===== config.mk =====
export PLATFORM = ihp-sg13g2
export DESIGN_NAME = unified_mem_arbiter_flat
export DESIGN_NICKNAME = d
export VERILOG_FILES = /design/src/rtl/unified_mem_arbiter_if.sv /design/src/rtl/unified_mem_arbiter.sv /design/src/flat_wrapper.sv
export SDC_FILE = /design/constraint.sdc
export NUM_CORES = 1
export LEC_CHECK = 0
export BUFFER_PORTS_ARGS = -buffer_cell sg13g2_buf_2
export CAP_MARGIN = 20
export CORE_MARGIN = 24
export CORE_UTILIZATION = 45
export DETAILED_ROUTE_END_ITERATION = 8
export PLACE_DENSITY = 0.75
export SLEW_MARGIN = 40
export SYNTH_ARGS = -nofsm -noshare
export SYNTH_HDL_FRONTEND = slang
export SYNTH_SLANG_ARGS = --single-unit

===== constraint.sdc =====
create_clock -name clk -period 1.3 [get_ports clk]
set_clock_uncertainty 0.05 [all_clocks]
set_input_delay 0.26 -clock clk [delete_from_list [all_inputs] [get_ports clk]]
set_output_delay 0.26 -clock clk [all_outputs]
set_load 0.005 [all_outputs]

===== src/rtl/unified_mem_arbiter_if.sv =====
// CPU-side fetch/data ports and SRAM port of the unified memory arbiter.
// slave is the arbiter's view; master is the CPU plus SRAM side.
interface unified_mem_arbiter_if #(
  parameter int AddrWidth = 32,
  parameter int DataWidth = 32,
  parameter int StrbWidth = 4,
  parameter int CntWidth  = 32
);
  logic                 if_req;
  logic [AddrWidth-1:0] if_addr;
  logic [DataWidth-1:0] if_rdata;
  logic                 if_valid;

  logic                 dm_read;
  logic [StrbWidth-1:0] dm_write;
  logic [AddrWidth-1:0] dm_addr;
  logic [DataWidth-1:0] dm_wdata;
  logic [DataWidth-1:0] dm_rdata;
  logic                 dm_valid;

  logic [AddrWidth-1:0] mem_addr;
  logic                 mem_read;
  logic [StrbWidth-1:0] mem_write;
  logic [DataWidth-1:0] mem_wdata;
  logic [DataWidth-1:0] mem_rdata;

  logic                 cpu_stall;
  logic [CntWidth-1:0]  stall_cycles;

  modport slave (
    input  if_req, if_addr,
    input  dm_read, dm_write, dm_addr, dm_wdata,
    input  mem_rdata,
    output if_rdata, if_valid,
    output dm_rdata, dm_valid,
    output mem_addr, mem_read, mem_write, mem_wdata,
    output cpu_stall, stall_cycles
  );

  modport master (
    output if_req, if_addr,
    output dm_read, dm_write, dm_addr, dm_wdata,
    output mem_rdata,
    input  if_rdata, if_valid,
    input  dm_rdata, dm_valid,
    input  mem_addr, mem_read, mem_write, mem_wdata,
    input  cpu_stall, stall_cycles
  );
endinterface


===== src/rtl/unified_mem_arbiter.sv =====
// Shares one single-port SRAM between instruction fetch and data access.
// Round-robin grant, one access in flight, stall and stall-cycle counter.
module unified_mem_arbiter #(
  parameter int AddrWidth = 32,
  parameter int DataWidth = 32,
  parameter int StrbWidth = 4,
  parameter int CntWidth  = 32
) (
  input  logic                  clk,
  input  logic                  rst,
  unified_mem_arbiter_if.slave  bus
);

  typedef enum logic [2:0] {
    IDLE,
    IF_ACC,
    DM_ACC,
    IF_RSP,
    DM_RSP
  } state_t;

  state_t               state;
  logic                 last_dm;
  logic [AddrWidth-1:0] hold_addr;
  logic [DataWidth-1:0] hold_wdata;
  logic [StrbWidth-1:0] hold_strb;
  logic                 mem_read_q;
  logic [StrbWidth-1:0] mem_write_q;
  logic                 if_valid_q;
  logic                 dm_valid_q;
  logic [DataWidth-1:0] if_rdata_q;
  logic [DataWidth-1:0] dm_rdata_q;
  logic [CntWidth-1:0]  stall_q;

  logic dm_pend;
  logic grant_dm;
  logic grant_if;
  logic stall;

  assign dm_pend  = bus.dm_read | (|bus.dm_write);
  // DM wins unless IF is also waiting and DM had the last turn
  assign grant_dm = dm_pend & (~bus.if_req | ~last_dm);
  assign grant_if = bus.if_req & ~grant_dm;

  assign stall = (bus.if_req & ~if_valid_q)
               | (dm_pend & ~dm_valid_q);

  // Serialising FSM: latch request, drive SRAM for one cycle, respond
  always_ff @(posedge clk) begin
    if (rst) begin
      state       <= IDLE;
      last_dm     <= 1'b0;
      hold_addr   <= '0;
      hold_wdata  <= '0;
      hold_strb   <= '0;
      mem_read_q  <= 1'b0;
      mem_write_q <= '0;
      if_valid_q  <= 1'b0;
      dm_valid_q  <= 1'b0;
      if_rdata_q  <= '0;
      dm_rdata_q  <= '0;
    end else begin
      mem_read_q  <= 1'b0;
      mem_write_q <= '0;
      if_valid_q  <= 1'b0;
      dm_valid_q  <= 1'b0;
      unique case (state)
        IDLE: begin
          if (grant_dm) begin
            state       <= DM_ACC;
            last_dm     <= 1'b1;
            hold_addr   <= bus.dm_addr;
            hold_wdata  <= bus.dm_wdata;
            hold_strb   <= bus.dm_write;
            mem_read_q  <= ~(|bus.dm_write);
            mem_write_q <= bus.dm_write;
          end else if (grant_if) begin
            state      <= IF_ACC;
            last_dm    <= 1'b0;
            hold_addr  <= bus.if_addr;
            hold_strb  <= '0;
            mem_read_q <= 1'b1;
          end
        end
        IF_ACC: begin
          state      <= IF_RSP;
          if_valid_q <= 1'b1;
        end
        DM_ACC: begin
          state      <= DM_RSP;
          dm_valid_q <= 1'b1;
        end
        IF_RSP: begin
          state      <= IDLE;
          if_rdata_q <= bus.mem_rdata;
        end
        DM_RSP: begin
          state <= IDLE;
          if (~(|hold_strb)) dm_rdata_q <= bus.mem_rdata;
        end
        default: state <= IDLE;
      endcase
    end
  end

  // Saturating count of stalled cycles
  always_ff @(posedge clk) begin
    if (rst) begin
      stall_q <= '0;
    end else if (stall && (stall_q != '1)) begin
      stall_q <= stall_q + 1'b1;
    end
  end

  // SRAM data arrives in the response cycle; pass it through then hold it
  assign bus.if_rdata = if_valid_q ? bus.mem_rdata : if_rdata_q;
  assign bus.dm_rdata = (dm_valid_q && ~(|hold_strb))
                      ? bus.mem_rdata : dm_rdata_q;

  assign bus.if_valid     = if_valid_q;
  assign bus.dm_valid     = dm_valid_q;
  assign bus.mem_addr     = hold_addr;
  assign bus.mem_wdata    = hold_wdata;
  assign bus.mem_read     = mem_read_q;
  assign bus.mem_write    = mem_write_q;
  assign bus.cpu_stall    = stall;
  assign bus.stall_cycles = stall_q;

endmodule


===== src/flat_wrapper.sv =====
// flat-port wrapper written by rule: the top's interface ports become plain ports
module unified_mem_arbiter_flat 
#(
  parameter int AddrWidth = 32,
  parameter int DataWidth = 32,
  parameter int StrbWidth = 4,
  parameter int CntWidth  = 32
)
  (clk, rst, bus_if_req, bus_if_addr, bus_dm_read, bus_dm_write, bus_dm_addr, bus_dm_wdata, bus_mem_rdata, bus_if_rdata, bus_if_valid, bus_dm_rdata, bus_dm_valid, bus_mem_addr, bus_mem_read, bus_mem_write, bus_mem_wdata, bus_cpu_stall, bus_stall_cycles);
  unified_mem_arbiter_if #(.AddrWidth(AddrWidth), .DataWidth(DataWidth), .StrbWidth(StrbWidth), .CntWidth(CntWidth)) bus_i ();
  input  logic clk;
  input  logic rst;
  input wire logic [$bits(bus_i.if_req)-1:0] bus_if_req;
  input wire logic [$bits(bus_i.if_addr)-1:0] bus_if_addr;
  input wire logic [$bits(bus_i.dm_read)-1:0] bus_dm_read;
  input wire logic [$bits(bus_i.dm_write)-1:0] bus_dm_write;
  input wire logic [$bits(bus_i.dm_addr)-1:0] bus_dm_addr;
  input wire logic [$bits(bus_i.dm_wdata)-1:0] bus_dm_wdata;
  input wire logic [$bits(bus_i.mem_rdata)-1:0] bus_mem_rdata;
  output wire logic [$bits(bus_i.if_rdata)-1:0] bus_if_rdata;
  output wire logic [$bits(bus_i.if_valid)-1:0] bus_if_valid;
  output wire logic [$bits(bus_i.dm_rdata)-1:0] bus_dm_rdata;
  output wire logic [$bits(bus_i.dm_valid)-1:0] bus_dm_valid;
  output wire logic [$bits(bus_i.mem_addr)-1:0] bus_mem_addr;
  output wire logic [$bits(bus_i.mem_read)-1:0] bus_mem_read;
  output wire logic [$bits(bus_i.mem_write)-1:0] bus_mem_write;
  output wire logic [$bits(bus_i.mem_wdata)-1:0] bus_mem_wdata;
  output wire logic [$bits(bus_i.cpu_stall)-1:0] bus_cpu_stall;
  output wire logic [$bits(bus_i.stall_cycles)-1:0] bus_stall_cycles;
  assign bus_i.if_req = bus_if_req;
  assign bus_i.if_addr = bus_if_addr;
  assign bus_i.dm_read = bus_dm_read;
  assign bus_i.dm_write = bus_dm_write;
  assign bus_i.dm_addr = bus_dm_addr;
  assign bus_i.dm_wdata = bus_dm_wdata;
  assign bus_i.mem_rdata = bus_mem_rdata;
  assign bus_if_rdata = bus_i.if_rdata;
  assign bus_if_valid = bus_i.if_valid;
  assign bus_dm_rdata = bus_i.dm_rdata;
  assign bus_dm_valid = bus_i.dm_valid;
  assign bus_mem_addr = bus_i.mem_addr;
  assign bus_mem_read = bus_i.mem_read;
  assign bus_mem_write = bus_i.mem_write;
  assign bus_mem_wdata = bus_i.mem_wdata;
  assign bus_cpu_stall = bus_i.cpu_stall;
  assign bus_stall_cycles = bus_i.stall_cycles;
  unified_mem_arbiter #(.AddrWidth(AddrWidth), .DataWidth(DataWidth), .StrbWidth(StrbWidth), .CntWidth(CntWidth)) u_core (.clk(clk), .rst(rst), .bus(bus_i));
endmodule

==> results.md, run 1 <==
* Status: finished, violations left
* Failing checks: fanout limit, setup timing
* Crit. End Element: primary output
* Sequential element share of the synthesized area at 52.3%
* NumNets Final at 1751
* Pwr per Cell Area at between 700 and 800 nW/um2
* Metal4 wire len at 715 um
* Register area at 8590 um2
* GRT overflow at 0
* Wirelength, routed at 42500 um
* TritonCTS clock tree: done
* Yosys warnings at 1
* Setup TNS at -9610 ps
* Fmax at 635 MHz
* Hold Crit Start: bus_dm_wdata[27]
* Non-filler instance count after layout at 1629
* Vias in the first global route at 9124
* Metal3 wire len at 19900 um
* Clk slew on worst S/H paths at about 30 ps
* CP Class: reg2out
* Synth top area share at a little over half
* Yosys top cell by area: dfrbpq_1
* Avg Cell Area, Syn at 17.1 um2
* Detail Route Antenna Nets at 0
* Crit path depth at 6
* Finished Cell Area at approximately 24000 um2
* H-tree levels at 5
* Placed cell area at 21300 um2
* R2r startpoint: u_core.bus.stall_cycles[0]
* Metal2 wire length at 21900 um
* Yosys reg bits at 175
* Synth area leaders: dfrbpq_1, mux2_1, nand2_1
* Pins over their fanout limit at 1
* Critical-path top delay cell: dfrbpq_2
* Hold Crit Depth at 3
* Syn Inst Count at 959
* Buffers on Ports at 303
* Fill count at roughly 1700
* Synthesized cell area at 16400 um2
* Antenna diodes at 0
* CTS Root Buffer Type: buf_8
* Max-slew violations at 0
* Routed WL per cell at 26.1 um
* Fin crit period at 1580 ps
* # Taps at 0
* DP Wirelength at 33100 um
* Largest net degree at the start of global routing at 17
* Placer congestion estimate at 0.599
* Reg2Reg Depth at 6
* Setup WS post-layout at -275 ps
* TritonRoute pass-1 iters at 4
* Slew @ Worst Pin at 212 ps
* Die width at approximately 240 um
* Top-count cell post-synth: nand2_1
* CP Max Fanout at 8
* Fin. Hold Viols at 0
* Detailed-route via count at 8468
* Remaining DRCs at 0
* Die height at 239 um
* Worst slew margin relative to its limit at 91.5%
* Worst IR Drop VDD at 15.4 mV
* CP delay by family, top: buffers and inverters
* Maxcap violations at 0
* Layout area overhead at 45.1%
* Yosys cell types at 32
* DRT iter0 DRCs at 424
* Share of post-route cells with drive strength above 1 at between 20 and 30%
* CP Buf/Inv Count at 3
* Initial core utilization at 46.4%
* Crit path required time at 990 ps
* Top cells by count, synth: nand2_1, dfrbpq_1, a21oi_1
* Top FF cell, synth: dfrbpq_1
* Initial antenna violation count at 0
* Dpl cells at 1521
* Final Setup Violations at 66
* Worst skew pair latency at approximately 370 ps
* Worst setup startpoint: u_core.hold_strb[0]
* Drt via density at between 5 and 6
* RSZ-0062 raised after global routing: yes
* First-pass GRT wire length at ~64000 um
* Tcrit/Tclk final at 121%
* CTS sink cnt at ~180
* Row count at 49
* Pleak at 0.894 uW
* Hold Crit Class: in2reg
* Startpoint Class: flip-flop
* Die area at 57000 um2
* Area of the multi-input gates at 7020 um2
* Max Root-Sink Buffers at 3
* Max incr delay on CP at 180 ps
* Gr usage total at about a tenth
* I/O pins at 304
* CTS Buf Count at 49
* Core Footprint at 35300 um2
* CP Data Arrival Time at 1270 ps
* CP Cell Sequence: nor4_2 -> nand2_2 -> buf_8 -> buf_4 -> mux2_1 -> buf_2
-- where the power goes --
group / total, uW / internal, uW / switching, uW
clock: 5480 / 3690 / 1790
sequential: 8450 / 8210 / 239
combinational: 3290 / 1700 / 1580
-- cells by family after synthesis --
family	count (synthesis)	synth area share, %
and+or+nand+nor	407	20.4
DFF	175	52.3
other	1	0.0443
muxes	109	12.1
buffers and inverters	95	5.40
AOI/OAI and AO/OA	172	9.71
-- tightest hold or removal path, stage by stage --
cell and delay (ps):
buf_2 60, nand2_1 40, a21oi_1 50
-- final timing paths --
check | slack [ps] | endpoint
max | -280 | bus_dm_rdata[6]
min | 20 | u_core.bus.mem_wdata[27]
max reg2reg | -20 | u_core.bus.stall_cycles[28]
min reg2reg | 240 | u_core.bus.mem_wdata[3]
-- metal layers --
metal   share of wire, %  up-vias  global-route usage [%]
Metal2                51     3816                    22.9
Metal5                 0        -                       0
Metal1                 -     4533                       -
Metal4               1.7        0                 0.00753
Metal3                47      119                    16.2
-- placed cells by master, fill, tap and decap left out, drive strengths merged --
cell type    count
nand3           18
a221oi           3
nor2b           17
nor2            91
o21ai           47
dfrbpq         175
inv             29
or4              3
a21oi          119
and3             8
tiehi          175
nand2          204
or2              2
mux2           109
buf            537
and2            18
and4             4
dlygate4sd3     25
nand4            9
nand2b           3
a22oi            1
nor3            13
a21o             2
or3              8
nor4             9
-- state kept, by name (all words and copies together) (netlist names) --
register                 cells
u_core.hold_strb             4
u_core.bus.if_valid          1
u_core.bus.mem_write         4
u_core.last_dm               1
u_core.if_rdata_q           32
u_core.bus.mem_addr         32
u_core.bus.mem_read          1
u_core.bus.mem_wdata        32
u_core.state                 3
u_core.dm_rdata_q           32
u_core.bus.dm_valid          1
u_core.bus.stall_cycles     32
-- final cells by class --
class	instances	area share, %
Clock buffer	50	6.36
Clock inverter	15	0.343
Inverter	14	0.320
Multi-Input combinational cell	688	29.5
Sequential cell	175	36.1
Tie cell	175	5.34
Timing Repair Buffer	512	22.0
-- through the flow --
step | power [uW] | util (%) | hold WS (ps) | setup WS (ps)
after global routing | 17900 | 67.4 | 1.92 | -369
after floorplan | 9940 | - | 223 | -5.34
final | 17200 | 67.4 | 22.9 | -275
after detailed placement | 11600 | 60.4 | 239 | -159
after global placement | 11500 | 60.4 | 232 | -136
after CTS | 17200 | 67.0 | 0.110 | -329
-- repair_timing --
| item | CTS | global route |
|---|---|---|
| endpoints found under the hold margin | 25 | 0 |
| setup buffers | 12 | 6 |
| setup endpoints to repair | 87 | 120 |
| gates resized for setup | 31 | 20 |
| hold buffers | 25 | 0 |
| pin swaps | 19 | 12 |
No activity file was read; power rests on OpenSTA's default activity.
==> inputs of run 2 (changes only) <==
Settings changed: RECOVER_POWER from default to 50.
==> run 2 against run 1 <==
  * Sequential cell count did not move
  * Core utilization fell by 0.65 points
  * Routed wire length about the same
  * Count of clock-buffer cells in the layout unchanged
  * Sequential share of layout area up 0.34 points
  * Maximum frequency is essentially flat
  * Via count decreased by 0.53%
  * Clock power barely moved
  * The run still ends with fanout limit, setup timing unresolved
  * Largest cell class unchanged
==> results.md, run 2 (same netlist as run 1, synthesis figures left out) <==
* Setup WS post-layout at -277 ps (-1.51 ps)
* GRT overflow at 0 (unchanged)
* Area of the multi-input gates at 7010 um2 (about the same)
* Slew @ Worst Pin at 218 ps (+5.27 ps)
* Share of post-route cells with drive strength above 1 at 22.5% (-5.8 points)
* Antenna diodes at 0 (unchanged)
* Fill count at 1773 (+3.6%)
* Non-filler instance count after layout at 1629 (unchanged)
* Pleak at 0.893 uW (-0.17%)
* Hold path endpoint: u_core.bus.mem_write[2]
* Commonest non-fill, non-tap cell in the layout: buf_2
* Tcrit/Tclk final at 121% (about the same)
* Buffers on Ports at 303 (unchanged)
* Pins over their fanout limit at 1 (unchanged)
* Die area at 57000 um2 (unchanged)
* Fin. Hold Viols at 0 (unchanged)
* Routed WL per cell at 26.1 um (about the same)
* Final Setup Violations at 92 (+39%)
* DRT iter0 DRCs at 418 (-1.4%)
* Finished Cell Area at 23500 um2 (-0.97%)
* Metal2 wire length at 21900 um (+0.26%)
* Crit. End Element: primary output
* CP Class: reg2out
* Dpl cells at 1521 (unchanged)
* R2R Setup Slk at -50 ps (-30 ps)
* Hold Crit Depth at 2 (-1)
* Clk slew on worst S/H paths at 30 ps (about the same)
* CTS sink cnt at 175 (unchanged)
* Layout area overhead at 43.7%
* R2r endpoint: u_core.if_rdata_q[21]
* # Taps at 0 (unchanged)
* I/O pins at 304 (unchanged)
* NumNets Final at 1751 (unchanged)
* Detail Route Antenna Nets at 0 (unchanged)
* Initial antenna violation count at 0 (unchanged)
* Max incr delay on CP at 180 ps (about the same)
* Fin crit period at 1580 ps (+1.51 ps)
* Die height at 239 um (unchanged)
* Metal4 wire len at 671 um (-6.2%)
* CTS Root Buffer Type: buf_8
* Pwr per Cell Area at 723 nW/um2 (-0.19%)
* Placer congestion estimate at 0.599 (unchanged)
* Core Footprint at 35300 um2 (unchanged)
* CTS Buf Count at 49 (unchanged)
* Wirelength, routed at 42600 um (about the same)
* Placed cell area at 21300 um2 (unchanged)
* Remaining DRCs at 0 (unchanged)
* Most frequent cells in the layout: buf_2, buf_1, nand2_1, tiehi, dfrbpq_1
* Final hold slack at 21.8 ps (-1.02 ps)
* Drt via density at 5.17 (-0.53%)
* Worst IR Drop VDD at 20.4 mV (+33%)
* R2r startpoint: u_core.state[1]
* CP Cell Sequence: nor4_2 -> nand2_2 -> buf_8 -> buf_4 -> mux2_1 -> buf_2
* Initial core utilization at 46.4% (unchanged)
* Largest net degree at the start of global routing at 17 (unchanged)
* Max-slew violations at 0 (unchanged)
* Hold Crit Start: bus_dm_write[2]
* Vias in the first global route at 9124 (unchanged)
* Metal3 wire len at 19900 um (+0.11%)
* TritonRoute pass-1 iters at 4 (unchanged)
* Worst slew margin relative to its limit at 91.3% (-0.21 points)
* First-pass GRT wire length at 64000 um (unchanged)
* Reg2Reg Depth at 7 (+1)
* Hold Crit Class: in2reg
* Row count at 49 (unchanged)
* Worst skew pair latency at 370 ps (about the same)
* Status: finished, violations left
* Post-route core utilization at 66.7% (-0.65 points)
* Crit path required time at 990 ps (about the same)
* Maxcap violations at 0 (unchanged)
* Detailed-route via count at 8423 (-0.53%)
* DP Wirelength at 33100 um (unchanged)
* CP Max Fanout at 8 (unchanged)
* Startpoint Class: flip-flop
* Die width at 239 um (unchanged)
* Fmax at 634 MHz (about the same)
* TritonCTS clock tree: done
* RSZ-0062 raised after global routing: yes
* CP Data Arrival Time at 1270 ps (about the same)
* H-tree levels at 5 (unchanged)
* Max Root-Sink Buffers at 3 (unchanged)
* Gr usage total at 9.61% (unchanged)
* Critical-path top delay cell: dfrbpq_2
* Failing checks: fanout limit, setup timing
* Register area at 8580 um2 (about the same)
[run 2: cell type report]
| type | count | share of cell area [%] |
|---|---|---|
| multi-input cells | 688 | 29.8 |
| tie cells | 175 | 5.39 |
| inverters | 14 | 0.324 |
| flip-flops and latches | 175 | 36.4 |
| repair buffers | 512 | 21.3 |
| clock inverters | 15 | 0.347 |
| clock buffers | 50 | 6.42 |
[run 2: worst max-delay path: cells and delay by family, from the launching register on]
kind	cells	cell delay, ps
buffers and inverters	3	300
DFF	1	180
and+or+nand+nor	2	270
muxes	1	140
[run 2: routing by layer]
layer | vias up | GRT usage (%) | part of all wire (%)
Metal1 | 4533 | - | -
Metal2 | 3784 | 22.9 | 52
Metal3 | 106 | 16.2 | 47
Metal4 | 0 | 0.00753 | 1.6
Metal5 | - | 0 | 0
[run 2: repair_timing]
item,CTS,global route
setup endpoints to repair,87,120
hold buffers,25,0
setup buffers,12,6
pin swaps,19,12
resized for setup,31,20
hold endpoints to repair,25,0
[run 2: worst max path at each step]
stage	start	end	slack [ps]	depth (start not counted)
6_report	u_core.hold_strb[0]	bus_dm_rdata[6]	-280	6
4_1_cts	u_core.hold_strb[2]	bus_dm_rdata[31]	-330	6
2_1_floorplan	u_core.bus.stall_cycles[14]	u_core.bus.stall_cycles[28]	-5	7
5_1_grt	u_core.hold_strb[2]	bus_dm_rdata[28]	-370	6
3_5_place_dp	bus_dm_write[2]	u_core.bus.stall_cycles[19]	-160	8
3_3_place_gp	bus_dm_write[2]	u_core.bus.stall_cycles[19]	-140	8
[run 2: where the power goes]
group | switching, uW | total (uW) | internal, uW
registers | 232 | 8440 | 8210
clock network | 1790 | 5480 | 3690
logic | 1570 | 3100 | 1530
[run 2: metrics by stage]
stage	worst slack (ps)	TNS [ps]	total power (uW)
floorplan	-5.34	-7.20	9940
global placement	-136	-6960	11500
detailed placement	-159	-7780	11600
CTS	-329	-12200	17200
global route	-369	-19880	17700
finish	-277	-10330	17000
